$ cat src/rtl/draw_pkg.sv
// Shared types and constants for the shape drawing engine.
package draw_pkg;

  typedef enum logic [2:0] {
    IDLE,
    SETUP,
    PLOT,
    NEXT_ARC,
    DONE
  } state_t;

  typedef enum logic {
    MODE_CIRCLE,
    MODE_REULEAUX
  } mode_t;

  // sqrt(3)/6 and sqrt(3)/3 in Q8 fixed point, used for the triangle vertices.
  localparam int SQRT3_6_Q8 = 74;
  localparam int SQRT3_3_Q8 = 148;

  // Signed coordinate width wide enough that centre +/- offsets never wrap.
  function automatic int coord_width(input int xw, input int yw, input int rw);
    int m;
    m = (xw > yw) ? xw : yw;
    m = (m > rw) ? m : rw;
    return m + 4;
  endfunction

endpackage

$ cat src/rtl/circle_octant_gen.sv
// Midpoint circle walker: emits one octant offset per step and flags the
// final point of the arc.
module circle_octant_gen #(
  parameter int RW = 8,
  parameter int CW = 12
) (
  input  logic                 clk,
  input  logic                 rst,
  input  logic                 load,
  input  logic                 step,
  input  logic [RW-1:0]        r,
  output logic signed [CW-1:0] dx,
  output logic signed [CW-1:0] dy,
  output logic                 last
);

  localparam logic signed [CW-1:0] ZERO = '0;
  localparam logic signed [CW-1:0] ONE  = CW'(1);

  logic signed [CW-1:0] ox, oy, crit;
  logic signed [CW-1:0] ox_n, oy_n, crit_n;
  logic signed [CW-1:0] r_ext;
  logic [2:0]           octant;

  assign r_ext = CW'(r);

  // Walker update applied after the eighth octant point of an iteration.
  always_comb begin
    oy_n   = oy + ONE;
    ox_n   = ox;
    crit_n = crit + (oy_n <<< 1) + ONE;
    if (crit > ZERO) begin
      ox_n   = ox - ONE;
      crit_n = crit + ((oy_n - ox_n) <<< 1) + ONE;
    end
  end

  // The arc ends when the updated walker has crossed the 45-degree line.
  assign last = (octant == 3'd7) && (oy_n > ox_n);

  // Octant offset for the current point, in the fixed drawing order.
  always_comb begin
    dx = ZERO;
    dy = ZERO;
    case (octant)
      3'd0: begin dx =  ox; dy =  oy; end
      3'd1: begin dx =  oy; dy =  ox; end
      3'd2: begin dx = -oy; dy =  ox; end
      3'd3: begin dx = -ox; dy =  oy; end
      3'd4: begin dx = -ox; dy = -oy; end
      3'd5: begin dx = -oy; dy = -ox; end
      3'd6: begin dx =  oy; dy = -ox; end
      default: begin dx = ox; dy = -oy; end
    endcase
  end

  // Walker registers: load starts a new arc, step advances one point.
  always_ff @(posedge clk or posedge rst) begin
    if (rst) begin
      ox     <= ZERO;
      oy     <= ZERO;
      crit   <= ZERO;
      octant <= 3'd0;
    end else if (load) begin
      ox     <= r_ext;
      oy     <= ZERO;
      crit   <= ONE - r_ext;
      octant <= 3'd0;
    end else if (step) begin
      octant <= octant + 3'd1;
      if (octant == 3'd7) begin
        ox   <= ox_n;
        oy   <= oy_n;
        crit <= crit_n;
      end
    end
  end

endmodule

$ cat src/rtl/shape_drawer.sv
// Circle / Reuleaux triangle outline drawer feeding the VGA plot port.
// Handshake: start is sampled in IDLE; done stays high in DONE until start
// drops; abort cancels any active drawing; vga_plot is a one-cycle write
// strobe per on-screen, in-arc pixel.
module shape_drawer #(
  parameter int SCREEN_W = 160,
  parameter int SCREEN_H = 120,
  parameter int XW       = 8,
  parameter int YW       = 7,
  parameter int RW       = 8,
  parameter int COLW     = 3
) (
  input  logic            clk,
  input  logic            rst,
  input  logic            start,
  input  logic            abort,
  input  logic            mode,
  input  logic [COLW-1:0] colour,
  input  logic [XW-1:0]   centre_x,
  input  logic [YW-1:0]   centre_y,
  input  logic [RW-1:0]   size,
  output logic            done,
  output logic            busy,
  output logic [XW-1:0]   vga_x,
  output logic [YW-1:0]   vga_y,
  output logic [COLW-1:0] vga_colour,
  output logic            vga_plot
);

  import draw_pkg::*;

  localparam int CW = coord_width(XW, YW, RW);
  localparam logic signed [CW-1:0] SW_S = CW'(SCREEN_W);
  localparam logic signed [CW-1:0] SH_S = CW'(SCREEN_H);
  localparam logic [7:0] K_H1 = 8'(SQRT3_6_Q8);
  localparam logic [7:0] K_H2 = 8'(SQRT3_3_Q8);

  state_t               state, state_n;
  mode_t                mode_q;
  logic [COLW-1:0]      colour_q;
  logic [XW-1:0]        cx_q;
  logic [YW-1:0]        cy_q;
  logic [RW-1:0]        size_q;
  logic [1:0]           arc_q;
  logic signed [CW-1:0] ac_x, ac_y, ac_x_n, ac_y_n;
  logic [RW+7:0]        prod1, prod2;
  logic signed [CW-1:0] cx_s, cy_s, half_s, h1_s, h2_s;
  logic signed [CW-1:0] c1x, c1y, c2x, c3x, c3y;
  logic signed [CW-1:0] dx, dy, px, py;
  logic                 walk_load, walk_step, walk_last;
  logic                 in_arc, on_screen;

  circle_octant_gen #(.RW(RW), .CW(CW)) u_walker (
    .clk  (clk),
    .rst  (rst),
    .load (walk_load),
    .step (walk_step),
    .r    (size_q),
    .dx   (dx),
    .dy   (dy),
    .last (walk_last)
  );

  // Triangle vertices derived from the latched centre and diameter.
  always_comb begin
    prod1  = {8'd0, size_q} * {{RW{1'b0}}, K_H1};
    prod2  = {8'd0, size_q} * {{RW{1'b0}}, K_H2};
    h1_s   = CW'(prod1 >> 8);
    h2_s   = CW'(prod2 >> 8);
    half_s = CW'(size_q >> 1);
    cx_s   = CW'(cx_q);
    cy_s   = CW'(cy_q);
    c1x    = cx_s + half_s;
    c1y    = cy_s + h1_s;
    c2x    = cx_s - half_s;
    c3x    = cx_s;
    c3y    = cy_s - h2_s;
  end

  // Arc centre for the arc about to be drawn.
  always_comb begin
    ac_x_n = cx_s;
    ac_y_n = cy_s;
    if (mode_q == MODE_REULEAUX) begin
      case (arc_q)
        2'd0:    begin ac_x_n = c3x; ac_y_n = c3y; end
        2'd1:    begin ac_x_n = c1x; ac_y_n = c1y; end
        default: begin ac_x_n = c2x; ac_y_n = c1y; end
      endcase
    end
  end

  // Candidate pixel, arc filter and screen clipping.
  always_comb begin
    px     = ac_x + dx;
    py     = ac_y + dy;
    in_arc = 1'b1;
    if (mode_q == MODE_REULEAUX) begin
      case (arc_q)
        2'd0:    in_arc = (py >= c1y);
        2'd1:    in_arc = (px <= c3x) && (py <= c1y);
        default: in_arc = (px >= c3x) && (py <= c1y);
      endcase
    end
    on_screen = !px[CW-1] && (px < SW_S) && !py[CW-1] && (py < SH_S);
  end

  // State register.
  always_ff @(posedge clk or posedge rst) begin
    if (rst) state <= IDLE;
    else     state <= state_n;
  end

  // Request latches, arc index and arc centre.
  always_ff @(posedge clk or posedge rst) begin
    if (rst) begin
      mode_q   <= MODE_CIRCLE;
      colour_q <= '0;
      cx_q     <= '0;
      cy_q     <= '0;
      size_q   <= '0;
      arc_q    <= 2'd0;
      ac_x     <= '0;
      ac_y     <= '0;
    end else begin
      if (state == IDLE && start) begin
        mode_q   <= mode_t'(mode);
        colour_q <= colour;
        cx_q     <= centre_x;
        cy_q     <= centre_y;
        size_q   <= size;
        arc_q    <= 2'd0;
      end
      if (state == SETUP) begin
        ac_x <= ac_x_n;
        ac_y <= ac_y_n;
      end
      if (state == NEXT_ARC && !abort && arc_q != 2'd2) arc_q <= arc_q + 2'd1;
    end
  end

  // Next-state and output decode; abort takes priority over every advance.
  always_comb begin
    state_n    = state;
    done       = 1'b0;
    busy       = 1'b0;
    vga_plot   = 1'b0;
    vga_x      = '0;
    vga_y      = '0;
    vga_colour = '0;
    walk_load  = 1'b0;
    walk_step  = 1'b0;
    case (state)
      IDLE: begin
        if (start) state_n = SETUP;
      end
      SETUP: begin
        busy      = 1'b1;
        walk_load = !abort;
        state_n   = abort ? IDLE : PLOT;
      end
      PLOT: begin
        busy       = 1'b1;
        vga_x      = px[XW-1:0];
        vga_y      = py[YW-1:0];
        vga_colour = colour_q;
        vga_plot   = in_arc && on_screen && !abort;
        walk_step  = !abort;
        if (abort)          state_n = IDLE;
        else if (walk_last) state_n = (mode_q == MODE_CIRCLE) ? DONE : NEXT_ARC;
      end
      NEXT_ARC: begin
        busy = 1'b1;
        if (abort)               state_n = IDLE;
        else if (arc_q == 2'd2)  state_n = DONE;
        else                     state_n = SETUP;
      end
      DONE: begin
        done = 1'b1;
        if (!start) state_n = IDLE;
      end
      default: state_n = IDLE;
    endcase
  end

endmodule

$ cat config.mk
export PLATFORM = ihp-sg13g2
export DESIGN_NAME = shape_drawer
export DESIGN_NICKNAME = d
export VERILOG_FILES = /design/src/rtl/draw_pkg.sv /design/src/rtl/circle_octant_gen.sv /design/src/rtl/shape_drawer.sv
export SDC_FILE = /design/constraint.sdc
export NUM_CORES = 1
export LEC_CHECK = 0
export ABC_AREA = 1
export BUFFER_PORTS_ARGS = -buffer_cell sg13g2_buf_1
export CORE_MARGIN = 20
export CORE_UTILIZATION = 32
export CTS_CLUSTER_DIAMETER = 30
export CTS_CLUSTER_SIZE = 8
export DETAILED_ROUTE_END_ITERATION = 6
export PLACE_DENSITY = 0.51
export SYNTH_ARGS = -nofsm -noshare
export SYNTH_HDL_FRONTEND = slang
export SYNTH_SLANG_ARGS = --single-unit
$ cat constraint.sdc
create_clock -name clk -period 5.75 [get_ports clk]
set_input_delay 1.15 -clock clk [delete_from_list [all_inputs] [get_ports clk]]
set_output_delay 1.15 -clock clk [all_outputs]
set_load 0.05 [all_outputs]
==> results of run 1 <==
## layout make-up
| type | count | area (sq um) | share of cell area (%) |
|---|---|---|---|
| clock buffers | 17 | 749 | 4.23 |
| clock inverters | 6 | 32.7 | 0.184 |
| multi-input cells | 1165 | 10700 | 60.2 |
| repair buffers | 115 | 835 | 4.71 |
| flip-flops and latches | 90 | 4410 | 24.9 |
| inverters | 185 | 1030 | 5.83 |
## cell families after synthesis
kind of cell	share of synthesized area, %
buffers and inverters	10.6
AOI/OAI and AO/OA	16.7
muxes	0.108
and+or+nand+nor	37.0
xor gates and xnor gates	9.48
DFF	26.2
## cell usage after synthesis (2+ instances only)
library cell / number / area, sq um
and2_1: 9 / 81.6
inv_1: 177 / 963
buf_4: 6 / 87.1
nor2_2: 23 / 250
nor3_2: 3 / 49.0
nand3b_1: 8 / 102
a221oi_1: 5 / 72.6
a21o_1: 16 / 203
nand4_1: 11 / 120
buf_1: 41 / 298
o21ai_1: 98 / 889
nand2b_2: 2 / 29.0
nand2_2: 27 / 294
a22oi_1: 44 / 477
buf_2: 5 / 45.4
nand3_1: 108 / 980
a21oi_1: 122 / 1110
nand2_1: 321 / 2330
buf_8: 10 / 236
buf_16: 2 / 90.7
nor3_1: 21 / 191
nor2_1: 170 / 1230
inv_4: 3 / 32.7
xor2_1: 20 / 290
nor2b_1: 18 / 163
nand2b_1: 39 / 354
xnor2_1: 90 / 1310
inv_2: 5 / 36.3
a21oi_2: 4 / 58.1
dfrbpq_1: 90 / 4410
nor4_1: 3 / 32.7
## metrics by stage
stage	instance area (sq um)	utilization [%]	hold WS (ps)
floorplan	16900	-	269
global placement	16900	32.6	282
detailed placement	16900	32.6	289
CTS	17700	34.1	298
global route	17700	34.1	315
finish	17700	34.1	293
## sequential cells by signal, summed over array words and instances (netlist names), 7 cells and up
register,count
u_walker.crit,12
ac_x,10
cy_q,7
u_walker.oy,12
ac_y,9
size_q,8
u_walker.ox,12
cx_q,8
## metal layers
metal	global-route usage [%]	vias to the layer above	share of wire, %
Metal2	18.1	4342	52
Metal1	-	5054	-
Metal3	12.3	172	46
Metal4	0.0416	2	2.5
Metal5	0	-	0.044
## worst max path at each step
stage / start / to / slack (ps) / cells after the start
finish: size_q[4] / vga_plot / 1310 / 26
global route: size_q[4] / vga_plot / 880 / 26
CTS: size_q[4] / vga_plot / 1200 / 26
detailed placement: size_q[4] / vga_plot / 1560 / 26
global placement: size_q[4] / vga_plot / 1560 / 26
floorplan: size_q[4] / vga_plot / 2390 / 24
## critical path: stages, from the launching register on
cell and delay [ps]:
dfrbpq_1 230, buf_1 220, inv_2 140, nand2_1 80, nand3_1 150, nand3_1 150
nand2_1 120, nor2_2 130, nor2b_1 60, xnor2_1 180, nor2_2 110, a21oi_1 130
o21ai_1 150, nand2_2 110, nand2_2 60, nand2_2 60, nand2_2 40, nand2_2 70
nand2_2 50, xnor2_1 130, nor2_2 60, nor2_2 80, nand2_2 70, a21oi_2 60
nand3_1 90, nor2b_2 50, buf_1 210
==> flow_metrics.tcl, run 1 <==
set metrics [dict create \
    wl_metal3_um 18700 \
    setup_tns_ps 0 \
    hold_viol 0 \
    routabilityCongestion 0.507 \
    port_buffers 51 \
    layout_setup_ws_ps 1310 \
    netlist_area_sq_um 16900 \
    htreeDepth 4 \
    r2r-end "ac_y[7]" \
    mostFrequentLayoutCell "nand2_1" \
    synthCells 1504 \
    fin_crit_sh_pct 77.3 \
    cts_buffers 17 \
    hold_depth 2 \
    die_h_um 269 \
    clock_latency_ps 310 \
    rows 60 \
    antenna_found_initial 0 \
    grt_max_degree 17 \
    grt_pass1_vias 9624 \
    start_util_pct 32.5 \
    cts_tree "built" \
    yosysSeqAreaShare_pct 26.2 \
    area_growth_pct 5.10 \
    grt_usage_pct 7.46 \
    drive_gt1_share_pct 5.39 \
    cp_max_fo 7 \
    grt_first_pass_wirelength_um 63400 \
    tap_cells 0 \
    holdPathEnd "colour_q[0]" \
    drv_slew 0 \
    viasPerCell 6.06 \
    postCtsSetupRepairBufs 0 \
    fin_crit_ps 4440 \
    clk_path_buf_depth 2 \
    failed_checks "max-fanout violations" \
    hpwl_um 34400 \
    arrival_ps 3290 \
    holdCritPathClass "reg -> reg" \
    skew_ps 13.1 \
    drtIter0Drc 353 \
    cts_root_buf "buf_8" \
    slew_headroom_pct 83.7 \
    end_kind "primary output" \
    firstDrtPassIters 5 \
    drc 0 \
    startpoint_type "flip-flop" \
    dieArea_sq_um 72600 \
    nets 1605 \
    ant_nets 0 \
    required_ps 4600 \
    wl_metal2_um 21200 \
    critPathKind "reg -> out" \
    globalRouteOverflowTotal 0 \
    vias 9570 \
    tightest_slew_ps 408 \
    status "finished, violations left" \
    io_pins 52 \
    setup_viol 0 \
    final_cells 1578 \
    fill_cells 3611 \
    synth_cell_type_count 34 \
    layout_common_cells "nand2_1 (321), inv_1 (183), nor2_1 (170), a21oi_1 (122), buf_1 (115)" \
    pre_cts_ws_ps 1560 \
    fanout_violations 1 \
    syn_nets 1535 \
    wl_per_cell_um 25.9 \
    ys_ff_latch 90 \
    cts_resized 0 \
    reg2reg_slack_ps 2790 \
    clkTransAtPathRegs_ps 30 \
    num_antenna_cells 0 \
    r2r_start "size_q[4]" \
    core_area_sq_um 51900 \
    maxCapViolCount 0 \
    syn_avg_cell_area_sq_um 11.2 \
    ctsHoldBuffers 0 \
    routed-wl-metal4_um 1040 \
    drt-total-wl_um 40900 \
    max_freq_mhz 225 \
    worstHoldStart "colour_q[0]" \
    ff2ff_path_depth 23 \
    ys.flop_type "dfrbpq_1" \
    rsz0062_at_grt "false" \
    clock-sinks 90 \
    die-width_um 269 \
    placedCellCount 1555 \
    ys_warn_count 1 \
]
Power of run 1 is left out: the tool's default activity adds up to more than one toggle a clock period on the data nets, which glitch-free logic cannot reach.
==> run 2, diff against run 1 <==
==> constraint.sdc (replaced) <==
create_clock -name clk -period 4.55 [get_ports clk]
set_input_delay 0.91 -clock clk [delete_from_list [all_inputs] [get_ports clk]]
set_output_delay 0.91 -clock clk [all_outputs]
set_load 0.05 [all_outputs]
==> run 2 against run 1 <==
The run still ends with max-fanout violations unresolved; clock-buffer cell count unchanged; worst setup slack worse by 810 ps; utilization about the same.
==> flow_metrics.tcl, run 2 (synthesis results as in run 1) <==
set metrics [dict create \
    critPathKind "reg -> out" \
    routabilityCongestion 0.512 \
    pre_cts_ws_ps 584 \
    ant_nets 0 \
    required_ps 3640 \
    postCtsSetupRepairBufs 0 \
    nets 1607 \
    hpwl_um 34800 \
    rsz0062_at_grt "false" \
    end_kind "primary output" \
    io_pins 52 \
    vias 9584 \
    core_area_sq_um 51900 \
    status "finished, violations left" \
    antenna_found_initial 0 \
    layout_setup_ws_ps 493 \
    fin_crit_sh_pct 89.2 \
    dieArea_sq_um 72600 \
    firstDrtPassIters 4 \
    drive_gt1_share_pct 5.63 \
    clkTransAtPathRegs_ps 30 \
    area_growth_pct 5.23 \
    slew_headroom_pct 85.9 \
    skew_ps 15.2 \
    setup_viol 0 \
    wl_metal3_um 18900 \
    dpl_cell_area_sq_um 16900 \
    viasPerCell 6.07 \
    layout_common_cells "nand2_1 (321), inv_1 (183), nor2_1 (170), a21oi_1 (122), buf_1 (113)" \
    drv_slew 0 \
    drc 0 \
    wl_per_cell_um 26.3 \
    clock_latency_ps 310 \
    grt_pass1_vias 9431 \
    cts_root_buf "buf_8" \
    rows 60 \
    maxCapViolCount 0 \
    arrival_ps 3150 \
    wl_metal2_um 21700 \
    num_antenna_cells 0 \
    cts_tree "built" \
    grt_max_degree 17 \
    clock-sinks 90 \
    start_util_pct 32.5 \
    grt_usage_pct 7.50 \
    failed_checks "max-fanout violations" \
    die-width_um 269 \
    mostFrequentLayoutCell "nand2_1" \
    holdCritPathClass "reg -> reg" \
    globalRouteOverflowTotal 0 \
    max_freq_mhz 247 \
    clk_path_buf_depth 2 \
    drt-total-wl_um 41500 \
    tap_cells 0 \
    htreeDepth 4 \
    routed-wl-metal4_um 892 \
    reg.largest.list "u_walker.crit: 12 flops, u_walker.ox: 12 flops, u_walker.oy: 12 flops" \
    grt_first_pass_wirelength_um 63000 \
    fin_crit_ps 4060 \
    tightest_slew_ps 352 \
    fanout_violations 1 \
    die_h_um 269 \
    startpoint_type "flip-flop" \
    setup_tns_ps 0 \
    cts_buffers 17 \
    cp_max_fo 7 \
    hold_viol 0 \
    drtIter0Drc 432 \
    port_buffers 51 \
    final_cell_area_sq_um 17700 \
]
-- run 2: changes by cell type in the layout (fill, tap and decap cells not counted), sizes merged --
cell	previous run	this run
buf	132	134
-- run 2: per-stage QoR --
stage	hold slack, ps	instances	utilization (%)
floorplan	269	1504	-
global placement	283	1557	32.6
detailed placement	286	1557	32.6
CTS	295	1580	34.1
global route	313	1580	34.2
finish	293	1580	34.2
-- run 2: path summary, 6_finish.rpt --
check	from	cells after the start	endpoint	slack, ps
worst max-delay path	size_q[4]	26	vga_plot	490
worst min register to register	colour_q[2]	2	colour_q[2]	290
max in group asynchronous	rst	6	cy_q[1]	2610
worst max register to register	size_q[4]	23	ac_y[7]	1770
worst min-delay path	colour_q[2]	2	colour_q[2]	290
min in group asynchronous	rst	2	u_walker.crit[0]	930
-- run 2: timing repair --
action | 4_1_cts | 5_1_grt
setup endpoints to repair | 0 | 1
resized for setup | 0 | 4
hold buffers | 0 | 0
-- run 2: cell type report --
class | instances | area (sq um)
sequential | 90 | 4410
fill | 3600 | 34200
multi-input combinational | 1165 | 10700
clock inverter | 6 | 32.7
timing repair buffer | 117 | 856
inverter | 185 | 1030
clock buffer | 17 | 749
-- run 2: per-layer routing --
layer | global-route usage [%] | share of wire [%] | up-vias
Metal5 | 0 | 0.0096 | -
Metal4 | 0.0890 | 2.1 | 2
Metal3 | 12.5 | 46 | 159
Metal2 | 18.0 | 52 | 4356
Metal1 | - | - | 5067
-- run 2: worst max-delay path, cell delays in order (launching register included) --
cell and delay (ps):
dfrbpq_1 230, buf_2 170, inv_2 110, nand2_1 70, nand3_1 130, nand3_1 140
nand2_1 120, nor2_2 120, nor2b_1 60, xnor2_1 180, nor2_2 110, a21oi_1 130
o21ai_1 150, nand2_2 110, nand2_2 60, nand2_2 60, nand2_2 40, nand2_2 70
nand2_2 50, xnor2_1 130, nor2_2 60, nor2_2 80, nand2_2 70, a21oi_2 60
nand3_1 90, nor2b_2 60, buf_2 150
Power of run 2 is left out for the same reason.
==> run 3, diff against run 2 <==
==> constraint.sdc (replaced) <==
create_clock -name clk -period 4.7 [get_ports clk]
set_input_delay 0.94 -clock clk [delete_from_list [all_inputs] [get_ports clk]]
set_output_delay 0.94 -clock clk [all_outputs]
set_load 0.05 [all_outputs]
==> run 3 against run 2 <==
First-iteration DRC count up 10%; via count up 0.41%; hold slack worse by 4.3 ps; clock-buffer cell count unchanged; global-route usage up 0.062 points; worst setup slack worse by 54 ps; the run still ends with max-fanout violations unresolved; non-clock buffer count unchanged; final cell count unchanged.
==> flow_metrics.tcl, run 3 (synthesis results as in run 1) <==
set metrics [dict create \
    status "finished, violations left" \
    failed_checks "max-fanout violations" \
    cts_buffers 17 \
    grt_usage_pct 7.56 \
    die-width_um 269 \
    layout_common_cells "nand2_1 (321), inv_1 (183), nor2_1 (170), a21oi_1 (122), buf_1 (117)" \
    ctsHoldBuffers 0 \
    final_cells 1580 \
    slew_headroom_pct 86.5 \
    rsz0062_at_grt "false" \
    start_util_pct 32.5 \
    regArea_sq_um 4410 \
    rows 60 \
    postCtsSetupRepairBufs 0 \
    drive_gt1_share_pct 5.38 \
    cts_resized 0 \
    setup_tns_ps 0 \
    final_cell_area_sq_um 17700 \
    clock-sinks 90 \
    clk_path_buf_depth 2 \
    reg.largest.list "u_walker.crit: 12 flops, u_walker.ox: 12 flops, u_walker.oy: 12 flops" \
    fill_cells 3576 \
    wl_metal2_um 21500 \
    grt_pass1_vias 9510 \
    drt-total-wl_um 41500 \
    htreeDepth 4 \
    routed-wl-metal4_um 956 \
    max_freq_mhz 235 \
    antenna_found_initial 0 \
    ant_nets 0 \
    die_h_um 269 \
    drc 0 \
    drv_slew 0 \
    core_area_sq_um 51900 \
    vias 9623 \
    wl_metal3_um 19100 \
    hold_viol 0 \
    dieArea_sq_um 72600 \
    fanout_violations 1 \
    tightest_slew_ps 339 \
    skew_ps 18.9 \
    maxCapViolCount 0 \
    area_growth_pct 5.19 \
    multiInputGateArea_sq_um 10700 \
    wl_per_cell_um 26.3 \
    arrival_ps 3320 \
    holdCritPathClass "reg -> reg" \
    end_kind "primary output" \
    cts_tree "built" \
    viasPerCell 6.09 \
    clock_latency_ps 310 \
    fin_crit_sh_pct 90.7 \
    globalRouteOverflowTotal 0 \
    hpwl_um 34800 \
    fin_crit_ps 4260 \
    nets 1607 \
    setup_viol 0 \
    placedCellCount 1557 \
    cts_root_buf "buf_8" \
    mostFrequentLayoutCell "nand2_1" \
    io_pins 52 \
    critPathKind "reg -> out" \
    startpoint_type "flip-flop" \
    tap_cells 0 \
    drtIter0Drc 476 \
    clkTransAtPathRegs_ps 30 \
    firstDrtPassIters 4 \
    cp_max_fo 7 \
    grt_max_degree 17 \
    routabilityCongestion 0.512 \
    port_buffers 51 \
    num_antenna_cells 0 \
    dpl_cell_area_sq_um 16900 \
    required_ps 3760 \
    grt_first_pass_wirelength_um 63600 \
]
-- run 3: routing by layer --
metal   track usage [%]  share of wire [%]
Metal5                0                  0
Metal4                0                2.3
Metal3             12.6                 46
Metal2             18.2                 52
-- run 3: worst max-delay path, cell delays in order (launching register included) --
cell and delay (ps):
dfrbpq_1 230, buf_1 230, inv_2 150, nand2_1 80, nand3_1 140, nand3_1 130
nand2_1 120, nor2_2 120, nor2b_1 60, xnor2_1 190, nor2_2 110, a21oi_1 140
o21ai_1 150, nand2_2 110, nand2_2 60, nand2_2 60, nand2_2 40, nand2_2 70
nand2_2 50, xnor2_1 140, nor2_2 60, nor2_2 70, nand2_2 70, a21oi_2 60
nand3_1 90, nor2b_2 60, buf_1 210
-- run 3: through the flow --
step | worst slack, ps | utilization, % | hold WS (ps)
3_3_place_gp | 757 | 32.6 | 283
2_1_floorplan | 1550 | - | 269
3_5_place_dp | 701 | 32.6 | 286
4_1_cts | 341 | 34.1 | 295
6_report | 439 | 34.1 | 289
5_1_grt | 18.0 | 34.1 | 311
-- run 3: final cells by class --
cell class,count,area share [%]
repair buffers,117,4.79
multi-input cells,1165,60.1
clock buffers,17,4.23
clock inverters,6,0.184
flip-flops and latches,90,24.9
inverters,185,5.82
-- run 3: path summary, 6_finish.rpt --
path	start	to	slack (ps)	depth (start not counted)
worst min register to register	colour_q[0]	colour_q[0]	290	2
max in group asynchronous	rst	cy_q[5]	2720	6
worst max register to register	size_q[4]	ac_y[7]	1830	23
worst max-delay path	size_q[4]	vga_plot	440	26
min in group asynchronous	rst	u_walker.crit[2]	960	2
worst min-delay path	colour_q[0]	colour_q[0]	290	2
Power of run 3 is left out for the same reason.
